This run uses the IHP SG13G2 PDK with a modified .lib file. The gates' delay, capacitance and power values were changed, so the results differ from those of the original IHP SG13G2. The other PDK files (.lef, .gds, wire RC) are unchanged.

[config.mk]
export PLATFORM = ihp-sg13g2
export DESIGN_NAME = vote_session_ctrl_flat
export DESIGN_NICKNAME = d
export VERILOG_FILES = /design/src/rtl/vote_pkg.sv /design/src/rtl/vote_session_ctrl_if.sv /design/src/rtl/vote_classifier.sv /design/src/rtl/vote_session_ctrl.sv /design/src/flat_wrapper.sv
export SDC_FILE = /design/constraint.sdc
export NUM_CORES = 1
export LEC_CHECK = 0
export ABC_AREA = 1
export BUFFER_PORTS_ARGS = -buffer_cell sg13g2_buf_2
export CAP_MARGIN = 0
export CORE_AREA = 20 20 83 86
export CTS_CLUSTER_SIZE = 6
export DETAILED_ROUTE_END_ITERATION = 6
export DIE_AREA = 0 0 103 106
export GPL_TIMING_DRIVEN = 0
export LIB_FILES = /design/modified/sg13g2_stdcell_typ_1p20V_25C.lib
export SLEW_MARGIN = 30
export SYNTH_ARGS = -nofsm -noshare
export SYNTH_HDL_FRONTEND = slang
export SYNTH_HIERARCHICAL = 1
export SYNTH_SLANG_ARGS = --single-unit
export TNS_END_PERCENT = 30
[constraint.sdc]
create_clock -name clk -period 0.9 [get_ports clk]
set_input_delay 0.045 -clock clk [delete_from_list [all_inputs] [get_ports clk]]
set_output_delay 0.045 -clock clk [all_outputs]
set_load 0.01 [all_outputs]
[src/rtl/vote_pkg.sv]
// Shared types and encodings for the vote session controller.
package vote_pkg;

    typedef enum logic [1:0] {
        StIdle,
        StVoting,
        StTally,
        StResult
    } state_e;

    // One-hot verdict encodings, bit order matches result[3:1].
    localparam logic [2:0] RES_NONE = 3'b000;
    localparam logic [2:0] RES_FAIL = 3'b100;
    localparam logic [2:0] RES_TIE  = 3'b010;
    localparam logic [2:0] RES_PASS = 3'b001;

    localparam int unsigned NumVoters = 4;

    // Number of set bits in a four-voter yes vector.
    function automatic logic [2:0] yes_count(logic [NumVoters-1:0] v);
        logic [2:0] n;
        n = '0;
        for (int i = 0; i < NumVoters; i++) begin
            n = n + {2'b00, v[i]};
        end
        return n;
    endfunction

endpackage

[src/rtl/vote_session_ctrl_if.sv]
// Session control / ballot / verdict signal bundle for vote_session_ctrl.
interface vote_session_ctrl_if;

    logic       start;
    logic       close;
    logic [3:0] vote_valid;
    logic [3:0] vote_yes;
    logic       busy;
    logic [3:0] voted;
    logic [3:1] result;
    logic       result_valid;
    logic       timed_out;

    modport master (
        output start, close, vote_valid, vote_yes,
        input  busy, voted, result, result_valid, timed_out
    );

    modport slave (
        input  start, close, vote_valid, vote_yes,
        output busy, voted, result, result_valid, timed_out
    );

endinterface

[src/rtl/vote_classifier.sv]
// Combinational verdict classifier: 0-1 yes = fail, 2 = tie, 3-4 = pass.
module vote_classifier
    import vote_pkg::*;
(
    input  logic [3:0] yes,
    output logic [2:0] result
);

    // Map the yes count onto the one-hot verdict.
    always_comb begin
        result = RES_NONE;
        case (yes_count(yes))
            3'd0, 3'd1: result = RES_FAIL;
            3'd2:       result = RES_TIE;
            default:    result = RES_PASS;
        endcase
    end

endmodule

[src/rtl/vote_session_ctrl.sv]
// Four-voter ballot session controller: IDLE -> VOTING -> TALLY -> RESULT.
// Optional voting-window timeout is enabled by defining VOTE_TIMEOUT_EN.
module vote_session_ctrl
    import vote_pkg::*;
#(
    parameter int unsigned TIMEOUT_CYCLES = 16
) (
    input logic                clk,
    input logic                rst,
    vote_session_ctrl_if.slave bus
);

    state_e     state_q, state_d;
    logic [3:0] voted_q, voted_d;
    logic [3:0] ballot_q, ballot_d;
    logic [2:0] result_q, result_d;
    logic       result_valid_q, result_valid_d;
    logic       timed_out_q, timed_out_d;

    logic [3:0] accept;
    logic [2:0] verdict;
    logic       session_open;
    logic       timeout_hit;

    // A new session may only be opened from IDLE or RESULT.
    assign session_open = bus.start && (state_q == StIdle || state_q == StResult);
    assign accept       = bus.vote_valid & ~voted_q;

`ifdef VOTE_TIMEOUT_EN
    logic [15:0] cnt_q, cnt_d;

    assign timeout_hit = (state_q == StVoting) && (cnt_q == 16'(TIMEOUT_CYCLES - 1));

    // Window counter: cleared on session entry, counts every VOTING cycle.
    always_comb begin
        cnt_d = cnt_q;
        if (session_open) begin
            cnt_d = '0;
        end else if (state_q == StVoting) begin
            cnt_d = cnt_q + 16'd1;
        end
    end

    // Window counter register.
    always_ff @(posedge clk) begin
        if (rst) begin
            cnt_q <= '0;
        end else begin
            cnt_q <= cnt_d;
        end
    end
`else
    logic unused_timeout_cycles;

    assign timeout_hit           = 1'b0;
    assign unused_timeout_cycles = ^TIMEOUT_CYCLES;
`endif

    // Unvoted ballots stay 0, so they already count as no.
    vote_classifier u_classifier (
        .yes    (ballot_q),
        .result (verdict)
    );

    // Next-state and datapath update for the session FSM.
    always_comb begin
        state_d        = state_q;
        voted_d        = voted_q;
        ballot_d       = ballot_q;
        result_d       = result_q;
        result_valid_d = result_valid_q;
        timed_out_d    = timed_out_q;

        unique case (state_q)
            StIdle, StResult: begin
                if (session_open) begin
                    state_d        = StVoting;
                    voted_d        = '0;
                    ballot_d       = '0;
                    result_d       = RES_NONE;
                    result_valid_d = 1'b0;
                    timed_out_d    = 1'b0;
                end
            end
            StVoting: begin
                // Ballots in the closing cycle are still taken.
                voted_d  = voted_q | accept;
                ballot_d = (ballot_q & ~accept) | (bus.vote_yes & accept);
                if ((&voted_d) || bus.close) begin
                    state_d = StTally;
                end else if (timeout_hit) begin
                    state_d     = StTally;
                    timed_out_d = 1'b1;
                end
            end
            StTally: begin
                state_d        = StResult;
                result_d       = verdict;
                result_valid_d = 1'b1;
            end
            default: begin
                state_d = StIdle;
            end
        endcase
    end

    // Session state registers; reset abandons any session without a verdict.
    always_ff @(posedge clk) begin
        if (rst) begin
            state_q        <= StIdle;
            voted_q        <= '0;
            ballot_q       <= '0;
            result_q       <= RES_NONE;
            result_valid_q <= 1'b0;
            timed_out_q    <= 1'b0;
        end else begin
            state_q        <= state_d;
            voted_q        <= voted_d;
            ballot_q       <= ballot_d;
            result_q       <= result_d;
            result_valid_q <= result_valid_d;
            timed_out_q    <= timed_out_d;
        end
    end

    assign bus.busy         = (state_q == StVoting) || (state_q == StTally);
    assign bus.voted        = voted_q;
    assign bus.result       = result_q;
    assign bus.result_valid = result_valid_q;
    assign bus.timed_out    = timed_out_q;

endmodule

[src/flat_wrapper.sv]
// flat-port wrapper written by rule: the top's interface ports become plain ports
module vote_session_ctrl_flat import vote_pkg::*;
#(
    parameter int unsigned TIMEOUT_CYCLES = 16
)
  (clk, rst, bus_start, bus_close, bus_vote_valid, bus_vote_yes, bus_busy, bus_voted, bus_result, bus_result_valid, bus_timed_out);
  vote_session_ctrl_if bus_i ();
  input logic clk;
  input logic rst;
  input wire logic [$bits(bus_i.start)-1:0] bus_start;
  input wire logic [$bits(bus_i.close)-1:0] bus_close;
  input wire logic [$bits(bus_i.vote_valid)-1:0] bus_vote_valid;
  input wire logic [$bits(bus_i.vote_yes)-1:0] bus_vote_yes;
  output wire logic [$bits(bus_i.busy)-1:0] bus_busy;
  output wire logic [$bits(bus_i.voted)-1:0] bus_voted;
  output wire logic [$bits(bus_i.result)-1:0] bus_result;
  output wire logic [$bits(bus_i.result_valid)-1:0] bus_result_valid;
  output wire logic [$bits(bus_i.timed_out)-1:0] bus_timed_out;
  assign bus_i.start = bus_start;
  assign bus_i.close = bus_close;
  assign bus_i.vote_valid = bus_vote_valid;
  assign bus_i.vote_yes = bus_vote_yes;
  assign bus_busy = bus_i.busy;
  assign bus_voted = bus_i.voted;
  assign bus_result = bus_i.result;
  assign bus_result_valid = bus_i.result_valid;
  assign bus_timed_out = bus_i.timed_out;
  vote_session_ctrl #(.TIMEOUT_CYCLES(TIMEOUT_CYCLES)) u_core (.clk(clk), .rst(rst), .bus(bus_i));
endmodule
[ihp-sg13g2_excerpts/config.mk]
# Some lines of ihp-sg13g2/config.mk
# The design's config.mk overrides what is set with ?=.
export DONT_USE_CELLS += \
sg13g2_lgcp_1 \
sg13g2_sighold \
sg13g2_slgcp_1 \
sg13g2_dfrbp_2
export CORE_MARGIN ?= 17.5
export PLACE_DENSITY ?= 0.65
export MIN_ROUTING_LAYER    ?= Metal2
export MAX_ROUTING_LAYER    ?= Metal5
[ihp-sg13g2_excerpts/tech.lef]
# Some lines of ihp-sg13g2/lef/sg13g2_tech.lef
LAYER Metal1
  TYPE ROUTING ;
  DIRECTION HORIZONTAL ;
  PITCH 0.42 ;
  WIDTH 0.16 ;
END Metal1
LAYER Metal2
  TYPE ROUTING ;
  DIRECTION VERTICAL ;
  PITCH 0.48 ;
  WIDTH 0.20 ;
END Metal2
LAYER Metal3
  TYPE ROUTING ;
  DIRECTION HORIZONTAL ;
  PITCH 0.42 ;
  WIDTH 0.20 ;
END Metal3
LAYER Metal4
  TYPE ROUTING ;
  DIRECTION VERTICAL ;
  PITCH 0.48 ;
  WIDTH 0.20 ;
END Metal4
LAYER Metal5
  TYPE ROUTING ;
  DIRECTION HORIZONTAL ;
  PITCH 0.42 ;
  WIDTH 0.20 ;
END Metal5
# Some lines of ihp-sg13g2/lef/sg13g2_stdcell.lef
SITE CoreSite
  CLASS CORE ;
  SIZE 0.48 BY 3.78 ;
END CoreSite
[ihp-sg13g2_excerpts/setRC.tcl]
# Some lines of ihp-sg13g2/setRC.tcl
# kohm/um and pF/um, for estimates until the routed wires are extracted.
set_layer_rc -layer Metal2 -resistance 2.53519E-03 -capacitance 1.69121E-04
set_layer_rc -layer Metal3 -resistance 1.54329E-03 -capacitance 1.82832E-04
set_layer_rc -layer Metal4 -resistance 6.31424E-04 -capacitance 1.66454E-04
set_layer_rc -layer Metal5 -resistance 6.84051E-04 -capacitance 8.57431E-05
set_wire_rc -signal -resistance 2.07259E-03 -capacitance 1.73072E-04
set_wire_rc -clock -resistance 2.48603E-03 -capacitance 1.44812E-04
[ihp-sg13g2_excerpts/modified/cells.lib]
/* modified .lib: these are not the original PDK's values */
/* Excerpt of the modified library that the flow read. It holds, for a selection of cell families,
   the type with the most instances after synthesis (run 1). It also covers part of the worst setup
   path after synthesis (run 1). Some of that path's arcs have their delay table, with only the
   index points near the path's slews and loads. Of an arc's conditions, only those that set its
   delay on the path are kept. Further tables are examples, with their first few index points only.
   Other cells, attributes and tables are omitted. */
/* /design/modified/sg13g2_stdcell_typ_1p20V_25C.lib (modified) */
library (sg13g2_stdcell_typ_1p20V_25C) {
  delay_model : table_lookup;
  capacitive_load_unit (1,pf);
  leakage_power_unit : "1pW";
  time_unit : "1ns";
  voltage_unit : "1V";
  input_threshold_pct_fall : 50;
  input_threshold_pct_rise : 50;
  nom_voltage : 1.2;
  output_threshold_pct_fall : 50;
  output_threshold_pct_rise : 50;
  slew_lower_threshold_pct_fall : 20;
  slew_lower_threshold_pct_rise : 20;
  slew_upper_threshold_pct_fall : 80;
  slew_upper_threshold_pct_rise : 80;
  power_lut_template (POWER_7x7ds1) {
    variable_1 : input_transition_time;
    variable_2 : total_output_net_capacitance;
  }
  lu_table_template (TIMING_DELAY_7x7ds1) {
    variable_1 : input_net_transition;
    variable_2 : total_output_net_capacitance;
  }
  power_lut_template (passive_POWER_7x1ds1) {
    variable_1 : input_transition_time;
  }
  cell (sg13g2_a21oi_1) {
    area : 9.072;
    cell_leakage_power : 159.123;
    pin (Y) {
      direction : "output";
      function : "!((A1*A2)+B1)";
      internal_power () {
        related_pin : "B1";
        rise_power (POWER_7x7ds1) {
          index_1 ("0.0186, 0.0966");
          index_2 ("0.001, 0.0234, 0.039");
          values ( \
            "0.00191816, 0.00230087, 0.00226557", \
            "0.00186732, 0.00208801, 0.00212909" \
          );
        }
      }
    }
    pin (A1) {
      direction : "input";
      capacitance : 0.00265225;
    }
    pin (A2) {
      direction : "input";
      capacitance : 0.00268355;
    }
    pin (B1) {
      direction : "input";
      capacitance : 0.0025329;
    }
  }
  cell (sg13g2_a22oi_1) {
    area : 10.8486;
    pin (Y) {
      direction : "output";
      function : "!((A1*A2)+(B1*B2))";
      timing () {
        related_pin : "A1";
        timing_sense : negative_unate;
        timing_type : combinational;
        when : "(A2 * B1)";
        cell_rise (TIMING_DELAY_7x7ds1) {
          index_1 ("0.0186, 0.0966");
          index_2 ("0.001, 0.0234, 0.039");
          values ( \
            "0.05029, 0.172562, 0.256439", \
            "0.076286, 0.203536, 0.287761" \
          );
        }
      }
    }
    pin (A1) {
      direction : "input";
      capacitance : 0.00273118;
    }
    pin (A2) {
      direction : "input";
      capacitance : 0.00272421;
    }
    pin (B1) {
      direction : "input";
      capacitance : 0.00267333;
    }
    pin (B2) {
      direction : "input";
      capacitance : 0.00265354;
    }
  }
  cell (sg13g2_and2_1) {
    area : 9.072;
    cell_leakage_power : 161.004;
    pin (X) {
      direction : "output";
      function : "(A*B)";
      timing () {
        related_pin : "A";
        timing_sense : positive_unate;
        timing_type : combinational;
        cell_rise (TIMING_DELAY_7x7ds1) {
          index_1 ("0.0186, 0.0966, 0.174");
          index_2 ("0.001, 0.0234, 0.039");
          values ( \
            "0.0358006, 0.0729443, 0.0965439", \
            "0.0531831, 0.0908523, 0.114411", \
            "0.0645899, 0.102705, 0.126386" \
          );
        }
      }
    }
    pin (A) {
      direction : "input";
      capacitance : 0.00195777;
    }
    pin (B) {
      direction : "input";
      capacitance : 0.00195281;
    }
  }
  cell (sg13g2_buf_1) {
    area : 7.2576;
    cell_leakage_power : 157.753;
    pin (X) {
      direction : "output";
      function : "A";
      timing () {
        related_pin : "A";
        timing_sense : positive_unate;
        timing_type : combinational;
        cell_rise (TIMING_DELAY_7x7ds1) {
          index_1 ("0.0186, 0.0966, 0.174");
          index_2 ("0.001, 0.0234, 0.039");
          values ( \
            "0.0263415, 0.061117, 0.0842122", \
            "0.0439764, 0.0790908, 0.102224", \
            "0.0550076, 0.0905129, 0.113602" \
          );
        }
      }
    }
    pin (A) {
      direction : "input";
      capacitance : 0.00185598;
    }
  }
  cell (sg13g2_dfrbpq_1) {
    area : 48.9888;
    cell_leakage_power : 898.508;
    pin (Q) {
      direction : "output";
      function : "IQ";
      timing () {
        related_pin : "CLK";
        timing_sense : non_unate;
        timing_type : rising_edge;
        cell_rise (TIMING_DELAY_7x7ds1) {
          index_1 ("0.0186, 0.0966");
          index_2 ("0.001, 0.0234");
          values ( \
            "0.143807, 0.203832", \
            "0.178372, 0.238926" \
          );
        }
      }
    }
    pin (CLK) {
      direction : "input";
      capacitance : 0.00312974;
      internal_power () {
        rise_power (passive_POWER_7x1ds1) {
          index_1 ("0.0186, 0.0966, 0.174");
          values ( \
            "0.0121515, 0.0117266, 0.0117556" \
          );
        }
      }
    }
    pin (D) {
      direction : "input";
      capacitance : 0.00160417;
    }
    pin (RESET_B) {
      direction : "input";
      capacitance : 0.00574793;
    }
    ff (IQ,IQN) {
      clear : "RESET_B'";
      clocked_on : "CLK";
      next_state : "D";
    }
  }
  cell (sg13g2_inv_1) {
    area : 5.4432;
    cell_leakage_power : 62.3732;
    pin (Y) {
      direction : "output";
      function : "!(A)";
    }
    pin (A) {
      direction : "input";
      capacitance : 0.0025807;
    }
  }
  cell (sg13g2_inv_2) {
    area : 7.2576;
    pin (Y) {
      direction : "output";
      function : "!(A)";
      timing () {
        related_pin : "A";
        timing_sense : negative_unate;
        timing_type : combinational;
        cell_rise (TIMING_DELAY_7x7ds1) {
          index_1 ("0.0186, 0.0966, 0.174");
          index_2 ("0.001, 0.0468");
          values ( \
            "0.0143054, 0.0674417", \
            "0.0269308, 0.101373", \
            "0.0330612, 0.128084" \
          );
        }
      }
    }
    pin (A) {
      direction : "input";
      capacitance : 0.00510739;
    }
  }
  cell (sg13g2_nand2_2) {
    area : 10.8864;
    pin (Y) {
      direction : "output";
      function : "!(A*B)";
      timing () {
        related_pin : "A";
        timing_sense : negative_unate;
        timing_type : combinational;
        cell_fall (TIMING_DELAY_7x7ds1) {
          index_1 ("0.0186, 0.0966");
          index_2 ("0.001, 0.0468");
          values ( \
            "0.0244279, 0.113069", \
            "0.0428245, 0.149499" \
          );
        }
      }
    }
    pin (A) {
      direction : "input";
      capacitance : 0.00536796;
    }
    pin (B) {
      direction : "input";
      capacitance : 0.0054846;
    }
  }
  cell (sg13g2_nand3b_1) {
    area : 12.7008;
    cell_leakage_power : 232.727;
    pin (Y) {
      direction : "output";
      function : "!(!A_N*B*C)";
    }
    pin (A_N) {
      direction : "input";
      capacitance : 0.00213366;
    }
    pin (B) {
      direction : "input";
      capacitance : 0.00285417;
    }
    pin (C) {
      direction : "input";
      capacitance : 0.00287025;
    }
  }
  cell (sg13g2_nor2_1) {
    area : 7.2576;
    cell_leakage_power : 120.239;
    pin (Y) {
      direction : "output";
      function : "!(A+B)";
      timing () {
        related_pin : "B";
        timing_sense : negative_unate;
        timing_type : combinational;
        cell_fall (TIMING_DELAY_7x7ds1) {
          index_1 ("0.0186, 0.0966");
          index_2 ("0.001, 0.0234, 0.039");
          values ( \
            "0.0138214, 0.0464566, 0.0681729", \
            "0.0272138, 0.075462, 0.0990303" \
          );
        }
      }
      internal_power () {
        related_pin : "B";
        rise_power (POWER_7x7ds1) {
          index_1 ("0.0186, 0.0966");
          index_2 ("0.001, 0.0234, 0.039");
          values ( \
            "0.00182498, 0.00216632, 0.00216837", \
            "0.00175682, 0.00195938, 0.0019884" \
          );
        }
      }
    }
    pin (A) {
      direction : "input";
      capacitance : 0.00364882;
    }
    pin (B) {
      direction : "input";
      capacitance : 0.00350287;
    }
  }
  cell (sg13g2_o21ai_1) {
    area : 9.072;
    cell_leakage_power : 206.423;
    pin (Y) {
      direction : "output";
      function : "!((A1+A2)*B1)";
      timing () {
        related_pin : "A1";
        timing_sense : negative_unate;
        timing_type : combinational;
        cell_rise (TIMING_DELAY_7x7ds1) {
          index_1 ("0.0186, 0.0966");
          index_2 ("0.001, 0.0234, 0.039");
          values ( \
            "0.0340892, 0.11405, 0.168802", \
            "0.0486276, 0.130576, 0.185473" \
          );
        }
      }
    }
    pin (A1) {
      direction : "input";
      capacitance : 0.00320297;
    }
    pin (A2) {
      direction : "input";
      capacitance : 0.00317357;
    }
    pin (B1) {
      direction : "input";
      capacitance : 0.00304915;
    }
  }
  cell (sg13g2_tiehi) {
    area : 7.2576;
    cell_leakage_power : 108.584;
    pin (L_HI) {
      direction : "output";
      function : "1";
    }
  }
  cell (sg13g2_xnor2_1) {
    area : 14.5152;
    cell_leakage_power : 247.354;
    pin (Y) {
      direction : "output";
      function : "!(A^B)";
      timing () {
        related_pin : "A";
        timing_sense : non_unate;
        timing_type : combinational;
        cell_rise (TIMING_DELAY_7x7ds1) {
          index_1 ("0.0186, 0.0966");
          index_2 ("0.001, 0.0234, 0.039");
          values ( \
            "0.0348135, 0.119306, 0.176862", \
            "0.0524402, 0.139893, 0.197683" \
          );
        }
      }
    }
    pin (A) {
      direction : "input";
      capacitance : 0.00567801;
    }
    pin (B) {
      direction : "input";
      capacitance : 0.00513919;
    }
  }
}
The following results are with the modified .lib, not the original.
After elaboration in Yosys (flattened, before gate mapping)
Cells that the tools add are included.

Output and inout bits: 10. Bits in registers: 14. Logic and storage cells: 47. Input port bits: 12.

Mux-type cells: 11. Bitwise operators: 7. Eq/ne operators: 7. Add/subtract/negate cells: 3. Reduce and logical (&&, ||, !) cells: 14.

Operator list (count): $pmux W4 S2 (2); $and A4 B4 Y4 (3); $pmux W3 S2 (2); $not A4 Y4 (2); $or A4 B4 Y4 (2); $pmux W2 S3 (1); $reduce_and A2 Y1 (3); $eq A2 B2 Y1 const B (2); $mux W2 (2); $mux W4 (1); $ne A2 B1 Y1 const B (2); $reduce_and A4 Y1 (1); $reduce_bool A2 Y1 (2); $reduce_or A2 Y1 (2); $add A2 B1 Y3 (1); $add A3 B1 Y3 (1); $eq A3 B1 Y1 const B (1); $eq A3 B2 Y1 const B (1); $logic_not A3 Y1 (1); $logic_or A1 B1 Y1 (3); $mux W3 (1); $add A1 B1 Y2 (1); $eq A2 B1 Y1 const B (1); $logic_not A2 Y1 (1); 3 further kinds (3).

Longest topological paths before layout
Gate-level depths: netlist (run 1).

Word-level depth: 7. Mapped depth: 8. Depth with buffers taken out: 8.

Hierarchy
Netlist (run 1), hierarchy kept.

By module, submodules not included: vote_session_ctrl (cells each 86, seq. area each 685.8 sq um, instances 1, area each 1300.7 sq um); vote_classifier (cells each 20, seq. area each 0.0 sq um, instances 1, area each 170.6 sq um).

Worst setup path before layout (run 1)
No wires, ideal clock.

Kind: reg-to-reg. From: register u_core.ballot_q[0]. To: register u_core.result_q[0], in the netlist u_core/bus.result[1]. Data arrival time: 555 ps. Setup slack: 237 ps. Stages on the path, launching flop included: 9. Path buffers: 0. Data required time: 792 ps. Period minus slack after synthesis: 663 ps. Setup time: 108 ps. Path through: dfrbpq_1 xnor2_1 nor2b_1 o21ai_1 nand2_2 inv_2 nor2_1 a22oi_1 nor2_1.

Cells in the longest elaborated chain, start to end: 7. Elaborated cells on any way between the ends: 9. Those cells by class: 3 x add/sub; 2 x eq/ne; 2 x mux; 2 x reduce/logical.

Ends and longest elaborated chain: start: declaration (RTL line vote_session_ctrl.sv:15) `logic [3:0] ballot_q, ballot_d;`; start signal: assignment (RTL line vote_session_ctrl.sv:119) `ballot_q <= ballot_d;`; $add A1 B1 Y2 * (RTL line vote_pkg.sv:24) `n = n + {2'b00, v[i]};`; $add A2 B1 Y3 * (RTL line vote_pkg.sv:24); $add A3 B1 Y3 * (RTL line vote_pkg.sv:24); $eq A3 B1 Y1 / $logic_not A3 Y1 (equally long branches) (RTL line vote_classifier.sv:12) `case (yes_count(yes))`; $reduce_or A2 Y1 (RTL line vote_classifier.sv:12); $pmux W3 S2 * (RTL line vote_classifier.sv:12); net u_core.verdict[0] (RTL line vote_session_ctrl.sv:21) `logic [2:0] verdict;`; $pmux W3 S2 * (RTL line vote_session_ctrl.sv:74) `unique case (state_q)`; end signal: assignment (RTL line vote_session_ctrl.sv:120) `result_q <= result_d;`; end: declaration (RTL line vote_session_ctrl.sv:16) `logic [2:0] result_q, result_d;`.

Mark *: on every way through the listed nets, which the timed path passes. The rest lies on a longest branch. A chain may end at the register's enable or synchronous reset.

Worst setup path in the final report (run 1)
From: register u_core.ballot_q[1]. To: register u_core.result_q[1], in the netlist u_core/bus.result[2].

Same word-level chain as after synthesis.

Use of the excerpt's cells after synthesis (run 1)
Cells by type: nor2_1 (count 23, total area 166.9 sq um); dfrbpq_1 (count 14, total area 685.8 sq um); inv_1 (count 13, total area 70.8 sq um); a21oi_1 (count 9, total area 81.6 sq um); a22oi_1 (count 7, total area 75.9 sq um); o21ai_1 (count 7, total area 63.5 sq um); nand3b_1 (count 4, total area 50.8 sq um); and2_1 (count 4, total area 36.3 sq um); xnor2_1 (count 2, total area 29.0 sq um); buf_1 (count 2, total area 14.5 sq um); inv_2 (count 2, total area 14.5 sq um); nand2_2 (count 1, total area 10.9 sq um); tiehi (count 1, total area 7.3 sq um); other types (9) (count 17, total area 163.3 sq um); all cells (count 106, total area 1471.2 sq um).

Slew, load and delay along the worst setup path after synthesis (run 1)
No wires, ideal clock.

Kind: reg-to-reg. Launch clock arrival: 0.0000 ns.

Arc by arc: dfrbpq_1 (pins CLK to Q, edges rise to rise, input transition 0.0000 ns, fanout 6, load 0.0223 pF, arc delay 0.1926 ns); xnor2_1 (pins A to Y, edges rise to rise, input transition 0.0911 ns, fanout 3, load 0.0121 pF, arc delay 0.0945 ns); nor2b_1 (pins A to Y, edges rise to fall, input transition 0.0867 ns, fanout 1, load 0.0031 pF, arc delay 0.0298 ns); o21ai_1 (pins A1 to Y, edges fall to rise, input transition 0.0193 ns, fanout 2, load 0.0088 pF, arc delay 0.0621 ns); nand2_2 (pins A to Y, edges rise to fall, input transition 0.0623 ns, fanout 2, load 0.0069 pF, arc delay 0.0475 ns); inv_2 (pins A to Y, edges fall to rise, input transition 0.0360 ns, fanout 2, load 0.0063 pF, arc delay 0.0238 ns); nor2_1 (pins A to Y, edges rise to fall, input transition 0.0190 ns, fanout 1, load 0.0028 pF, arc delay 0.0185 ns); a22oi_1 (pins A1 to Y, edges fall to rise, input transition 0.0139 ns, fanout 1, load 0.0036 pF, arc delay 0.0628 ns); nor2_1 (pins B to Y, edges rise to fall, input transition 0.0685 ns, fanout 1, load 0.0016 pF, arc delay 0.0236 ns).

Data arrival time: 0.5552 ns. Data required time: 0.7923 ns. Setup slack: 0.2371 ns.

The following results are with the modified .lib, not the original.
==> results.cfg, run 1 <==
[outcome]
status = complete, no violations

[route]
finalWirelength_um = 2780
initialDrtViolationCount = 26
viasPerCell = 5.26
num_vias = 752
drcViolationCount = 0
drt.antenna.violating_nets = 0
routedWlPerCell_um = 19.4
firstDrtPassIters = 4

[layout]
final_cell_mix = 23 x buf_2, 23 x nor2_1, 14 x dfrbpq_1, 14 x tiehi, 13 x inv_1
final_util_pct = 47.2
layoutNonFillerInstCount = 143
synthToLayoutAreaGrowth_pct = 21.1
drive_above_1_share_pct = 21.7
nets = 157
antenna_cells = 0
fill_cells = 246

[clock_network]
cts_sinks = 14
cts_setup_buffers = 0
cts_hold_buf = 0
cts-root-buf = buf_2
cts-htree-levels = 1
cts_buffers = 3
tritoncts = done
clk_path_buf_depth = 2
clkTransAtPathRegs_ns = 0.05
post_cts_resized = 0
clk_latency_ns = 0.09

[logic_synthesis]
ys_types = 22
ys_warn_count = 5
yosysSeqAreaShare_pct = 46.6
synth_cells = 106
synth_area_mm2 = 0.00147
ys_seq_elements = 14
syn_avg_cell_area_um2 = 13.9
ys.flop_type = dfrbpq_1

[power_and_ir_drop]
vdd_ir_drop_max_mv = 8.39
power.leakage_nw = 233
p_per_area_mw_per_mm2 = 782

[place]
dp.cells = 140
place_congestion = 0.486
dp_hpwl_um = 2320
port_buffers = 20

[sta]
slew_violations = 0
drv_fanout = 0
max_freq_mhz = 1350
fin_tns_setup_ns = 0
period_needed_ns = 0.743
rsz0062_at_grt = no
slew_headroom_pct = 92.1
min_period_over_period_pct = 82.6
finClkSkew_ns = 0.00148
tightest_slew_ns = 0.199
setup_violations = 0
hold_viol_final = 0

[critical_path]
worstRegToRegCells = 7
r2r_slack_ns = 0.16
worstPathArrival_ns = 0.73
cp-start-kind = register
r2r_start = u_core/ballot_q[1]
critPathRequiredTime_ns = 0.89
end_kind = register
critPathKind = register to register
timing.rr.end = u_core/bus.result[2]
critical_path.max_fanout = 6

[global_route]
grt_pass1_vias = 764
grt_max_degree = 9
grt_overflow_total = 0
grt_usage_pct = 3.89
grt_antenna_before_repair = 0
grt_pass1_wl_um = 4620

[floorplanning]
chipWidth_um = 103
die_h_um = 106
die_area_mm2 = 0.0109
n_tap_cell = 0
start_util_pct = 39.0
core_mm2 = 0.00377
fp-row-count = 16
io_pins = 22

[worst_hold_path]
min_from = rst
min_path_type = input pin to register
min_delay_path_depth = 2
min_to = u_core/bus.voted[2]

[job]
cap_violations = 0
state kept, by name, summed over array words and instances, names as in the netlist:
register                 flops
u_core/ballot_q              4
u_core/bus.result            3
u_core/bus.result_valid      1
u_core/bus.voted             4
u_core/state_q               2
critical path, stage by stage, from the launching register on:
cell and delay, ns:
dfrbpq_1 0.24, xnor2_1 0.11, xnor2_1 0.07, nand2_1 0.04
o21ai_1 0.03, and2_1 0.05, a22oi_1 0.06, nor2_1 0.04
cell families after synthesis:
family	after synthesis	synth area share, %
flops	14	46.6
compound gates	23	15.0
other cells	2	0.987
simple gates	45	26.1
xor+xnor	3	2.96
buf+inv	19	8.26
worst max-delay path by stage:
stage / endpoint / cells after the start / from
detailed placement: u_core/bus.result[2] / 7 / u_core/ballot_q[1]
CTS: u_core/bus.result[2] / 7 / u_core/ballot_q[1]
global route: u_core/bus.result[1] / 8 / u_core/ballot_q[1]
floorplan: u_core/bus.result[1] / 8 / u_core/ballot_q[0]
finish: u_core/bus.result[2] / 7 / u_core/ballot_q[1]
global placement: u_core/bus.result[1] / 8 / u_core/ballot_q[1]
where the power goes:
group | internal (mW) | switching (mW) | total (mW)
Sequential | 0.979 | 0.0235 | 1.00
Combinational | 0.0707 | 0.130 | 0.201
Clock | 0.0525 | 0.137 | 0.190
final cells by class:
class	instances	area, µm²	area share [%]
flip-flops and latches	14	686	38.5
multi-input cells	71	650	36.5
repair buffers	21	189	10.6
tie cells	15	109	6.11
inverters	17	107	6.01
clock buffers	3	27.2	1.53
plain buffers	2	14.5	0.815
synthesized netlist by cell type, types with 2 or more instances:
cell type,instances,area [µm²]
nor2_2,2,21.8
a22oi_1,7,75.9
xnor2_1,2,29.0
nor2_1,23,167
inv_4,2,21.8
nor3_1,4,36.3
buf_1,2,14.5
and2_1,4,36.3
nand2_1,3,21.8
o21ai_1,7,63.5
a21oi_1,9,81.6
inv_1,13,70.8
inv_2,2,14.5
nor2b_1,2,18.1
nand3b_1,4,50.8
dfrbpq_1,14,686
through the flow:
stage                     hold slack [ns]  cell area, µm²  power, mW  worst slack [ns]
after floorplan                    0.0914            1570       1.15             0.237
after global placement              0.138            1750       1.21             0.201
after detailed placement            0.138            1750       1.22             0.167
after CTS                          0.0332            1780       1.40             0.153
after global routing               0.0280            1780       1.46            0.0986
final                              0.0364            1780       1.39             0.157
layer usage:
| metal | track usage (%) | vias up | wire length, µm |
|---|---|---|---|
| Metal1 | - | 410 | - |
| Metal4 | 0 | 0 | 40 |
| Metal5 | 0 | - | 0 |
| Metal2 | 11.5 | 334 | 1640 |
| Metal3 | 5.07 | 8 | 1090 |
Note: power is estimated with default switching activity, not from simulation.
==> run 2: changes to the inputs <==
==> constraint.sdc (replaced) <==
create_clock -name clk -period 0.8 [get_ports clk]
set_input_delay 0.04 -clock clk [delete_from_list [all_inputs] [get_ports clk]]
set_output_delay 0.04 -clock clk [all_outputs]
set_load 0.01 [all_outputs]
The following results are with the modified .lib, not the original.
==> run 2 against run 1 <==
Net effect:
- register-to-register slack got worse by 0.07 ns
- fmax increased by 3.8%
- clock skew about the same
- design area increased by 0.20%
- via count decreased by 0.40%
- combinational power increased by 12%
- critical path type unchanged
==> results.cfg, run 2 (same netlist as run 1, synthesis figures left out) <==
[outcome]
status = complete, no violations

[critical_path]
critical_path.max_fanout = 8
cp-start-kind = register
cp_slowest_cell = dfrbpq_1
worstPathArrival_ns = 0.70
crit_family = compound AO/OA/AOI/OAI gates
critPathRequiredTime_ns = 0.78
critPathBufInv = 1
end_kind = register
critPathKind = register to register
path_cells = inv_4 -> nor2_2 -> o21ai_1 -> a21oi_1 -> nor3_1
max_stage_delay_ns = 0.21

[sta]
drv_fanout = 0
slew_violations = 0
max_freq_mhz = 1400
setup_violations = 0
slew_headroom_pct = 92.1
rsz0062_at_grt = no
period_needed_ns = 0.716
hold_viol_final = 0
tightest_slew_ns = 0.199
fin_tns_setup_ns = 0
min_period_over_period_pct = 89.5
fin_ws_ns = 0.0838
finClkSkew_ns = 0.00146
hold_ws_ns = 0.0314

[route]
firstDrtPassIters = 4
viasPerCell = 5.24
initialDrtViolationCount = 26
drcViolationCount = 0
routedWlPerCell_um = 19.4
num_vias = 749
drt.antenna.violating_nets = 0
finalWirelength_um = 2770

[floorplanning]
start_util_pct = 39.0
chipWidth_um = 103
die_area_mm2 = 0.0109
fp-row-count = 16
core_mm2 = 0.00377
n_tap_cell = 0
die_h_um = 106
io_pins = 22

[place]
dp_slack_ns = 0.0671
place_congestion = 0.486
dp_hpwl_um = 2320
port_buffers = 20

[clock_network]
clk_path_buf_depth = 2
cts-root-buf = buf_2
cts-htree-levels = 1
cts_sinks = 14
tritoncts = done
cts_buffers = 3
cts_hold_buf = 0
clk_latency_ns = 0.09
clkTransAtPathRegs_ns = 0.05
cts_setup_buffers = 0

[global_route]
grt_pass1_wl_um = 4620
grt_usage_pct = 3.89
grt_pass1_vias = 764
grt_max_degree = 9
grt_overflow_total = 0
grt_antenna_before_repair = 0

[power_and_ir_drop]
p_per_area_mw_per_mm2 = 879
power.leakage_nw = 233
finalPower_mw = 1.57
vdd_ir_drop_max_mv = 9.44

[layout]
antenna_cells = 0
final_cell_mix = 23 x buf_2, 23 x nor2_1, 14 x tiehi, 13 x inv_1, 12 x dfrbpq_1
fill_cells = 244
nets = 157
synthToLayoutAreaGrowth_pct = 21.3
multiInputGateArea_um2 = 650
regArea_um2 = 689
drive_above_1_share_pct = 23.1

[job]
cap_violations = 0

[worst_hold_path]
min_path_type = input pin to register
-- run 2: cell types whose count changed in the layout (fill, tap and decap cells not counted) --
cell,previous run,this run
dfrbpq_1,14,12
dfrbpq_2,0,2
-- run 2: power breakdown --
part           switching (mW)  total (mW)  internal (mW)
combinational           0.147       0.226         0.0796
clock                   0.155       0.214         0.0590
sequential             0.0265        1.13           1.10
-- run 2: worst paths after layout --
kind,from,end,slack [ns],cells after the start
hold reg to reg,u_core/bus.result[1],u_core/bus.result[1],0.28,2
setup / recovery,u_core/state_q[0],u_core/bus.voted[1],0.08,5
setup reg to reg,u_core/state_q[0],u_core/bus.voted[1],0.08,5
hold / removal,rst,u_core/bus.voted[2],0.03,2
-- run 2: metrics by stage --
stage	util, %	instance area [µm²]	std cells
final	47.3	1790	143
after global routing	47.3	1790	143
after CTS	47.2	1780	143
after detailed placement	46.5	1750	140
after global placement	46.3	1750	139
after floorplan	-	1570	119
-- run 2: worst register-to-register path, stage delays in order, from the launching register on --
cell and delay, ns:
dfrbpq_1 0.21, inv_4 0.03, nor2_2 0.04, o21ai_1 0.17, a21oi_1 0.10, nor3_1 0.06
-- run 2: what timing repair did --
action | 4_1_cts | 5_1_grt
endpoints found under the setup margin | 0 | 2
endpoints found under the hold margin | 0 | 0
resized for setup | 0 | 2
-- run 2: layout make-up --
| cell class | count | area share, % |
|---|---|---|
| Multi-Input combinational cell | 71 | 36.4 |
| Inverter | 17 | 6.00 |
| Clock buffer | 3 | 1.52 |
| Sequential cell | 14 | 38.6 |
| Buffer | 2 | 0.813 |
| Tie cell | 15 | 6.10 |
| Timing Repair Buffer | 21 | 10.6 |
-- run 2: routing by layer --
layer	up-vias	routed length, µm	global-route usage, %
Metal1	409	-	-
Metal2	332	1630	11.5
Metal3	8	1090	5.07
Metal4	0	42	0
Metal5	-	0	0
==> run 3: changes to the inputs <==
--- a/config.mk
+++ b/config.mk
@@ -14,6 +14,7 @@
 export DIE_AREA = 0 0 103 106
 export GPL_TIMING_DRIVEN = 0
 export LIB_FILES = /design/modified/sg13g2_stdcell_typ_1p20V_25C.lib
+export REMOVE_ABC_BUFFERS = 1
 export SLEW_MARGIN = 30
 export SYNTH_ARGS = -nofsm -noshare
 export SYNTH_HDL_FRONTEND = slang
The following results are with the modified .lib, not the original.
==> run 3 against run 2 <==
Net effect:
- routed wire length down 1.9%
- core utilization shrank 0.19 points
- first-iteration DRC count up 46%
- clock power fell by 4%
- design area shrank 0.41%
- cell count is 0.70% lower
==> results.cfg, run 3 (same netlist as run 1, synthesis figures left out) <==
[clock_network]
cts_sinks = 14
cts_buffers = 3
cts-root-buf = buf_2
cts_setup_buffers = 0
clk_latency_ns = 0.09
cts-htree-levels = 1
tritoncts = done
clkTransAtPathRegs_ns = 0.04
clk_path_buf_depth = 2

[route]
firstDrtPassIters = 4
num_vias = 705
drt.antenna.violating_nets = 0
initialDrtViolationCount = 38
finalWirelength_um = 2720
routedWlPerCell_um = 19.1
drcViolationCount = 0
viasPerCell = 4.96

[global_route]
grt_max_degree = 9
grt_pass1_wl_um = 4490
grt_usage_pct = 3.80
grt_pass1_vias = 725
grt_antenna_before_repair = 0
grt_overflow_total = 0

[place]
post_dp_cell_area_mm2 = 0.00175
port_buffers = 20
dp_hpwl_um = 2240
dp.cells = 139
dp_slack_ns = 0.0671
place_congestion = 0.502

[sta]
period_needed_ns = 0.713
fin_ws_ns = 0.0869
hold_viol_final = 0
min_period_over_period_pct = 89.1
fin_tns_setup_ns = 0
slew_violations = 0
max_freq_mhz = 1400
slew_headroom_pct = 92.5
hold_ws_ns = 0.0914
finClkSkew_ns = 0.00216
tightest_slew_ns = 0.188
setup_violations = 0
rsz0062_at_grt = no
drv_fanout = 0

[floorplanning]
chipWidth_um = 103
io_pins = 22
n_tap_cell = 0
die_area_mm2 = 0.0109
start_util_pct = 39.0
core_mm2 = 0.00377
die_h_um = 106
fp-row-count = 16

[layout]
layoutNonFillerInstCount = 142
nets = 156
antenna_cells = 0
final_util_pct = 47.1
drive_above_1_share_pct = 23.2
final_cell_mix = 23 x buf_2, 23 x nor2_1, 14 x tiehi, 13 x inv_1, 12 x dfrbpq_1
synthToLayoutAreaGrowth_pct = 20.8
design_area_mm2 = 0.00178

[critical_path]
critical_path.max_fanout = 8
crit_family = compound AO/OA/AOI/OAI gates
critPathKind = register to register
critPathRequiredTime_ns = 0.77
path_cells = inv_4 -> nor2_2 -> o21ai_1 -> a21oi_1 -> nor3_1
cp_slowest_cell = dfrbpq_1
end_kind = register
cp-start-kind = register
worstPathArrival_ns = 0.69
max_stage_delay_ns = 0.20
critPathBufInv = 1

[power_and_ir_drop]
combPwrFrac_pct = 14.3
vdd_ir_drop_max_mv = 6.05
power.leakage_nw = 231
p_clk_share_pct = 13.2
power.internal_mw = 1.24
switching_share_pct = 20.3
sequentialPowerShare_pct = 72.5
p_switching_mw = 0.317
finalPower_mw = 1.56
p_per_area_mw_per_mm2 = 877

[outcome]
status = complete, no violations

[job]
cap_violations = 0

[worst_hold_path]
min_path_type = input pin to register
==> run 3: final timing paths <==
path,start,slack (ns),cells past startpoint,to
worst min register to register,u_core/bus.result[3],0.28,2,u_core/bus.result[3]
worst max register to register,u_core/state_q[0],0.09,5,u_core/bus.voted[3]
worst min-delay path,bus_vote_valid[1],0.09,3,u_core/bus.voted[1]
worst max-delay path,u_core/state_q[0],0.09,5,u_core/bus.voted[3]
==> run 3: final cells by class <==
type | instances | area (µm²)
Multi-Input combinational cell | 71 | 650
Sequential cell | 14 | 689
Fill cell | 249 | 2000
Clock buffer | 3 | 27.2
Tie cell | 15 | 109
Timing Repair Buffer | 22 | 196
Inverter | 17 | 107
==> run 3: worst register-to-register path: cells and delay by family (launching register included) <==
kind / cells / stage delay (ns)
AO/OA/AOI/OAI: 2 / 0.26
buffers and inverters: 1 / 0.03
flip-flops: 1 / 0.20
AND/OR/NAND/NOR: 2 / 0.11
==> run 3: routing by layer <==
metal	vias up	GRT usage, %	routed length [µm]	share of wire (%)
Metal4	0	0	65	2.4
Metal1	411	-	-	-
Metal3	10	4.54	970	36
Metal2	284	11.8	1680	62
Metal5	-	0	0	0
==> run 3: power groups by stage <==
stage                     Sequential (mW)  Combinational (mW)  Clock, mW
final                                1.13               0.223      0.206
after global routing                 1.13               0.257      0.243
after CTS                            1.13               0.224      0.219
after detailed placement             1.14               0.223          0
after global placement               1.14               0.217          0
after floorplan                      1.14               0.142          0
==> run 3: timing repair <==
action | in CTS | in global routing
hold buffers | 0 | 0
gates resized for setup | 0 | 2
setup endpoints to repair | 0 | 3
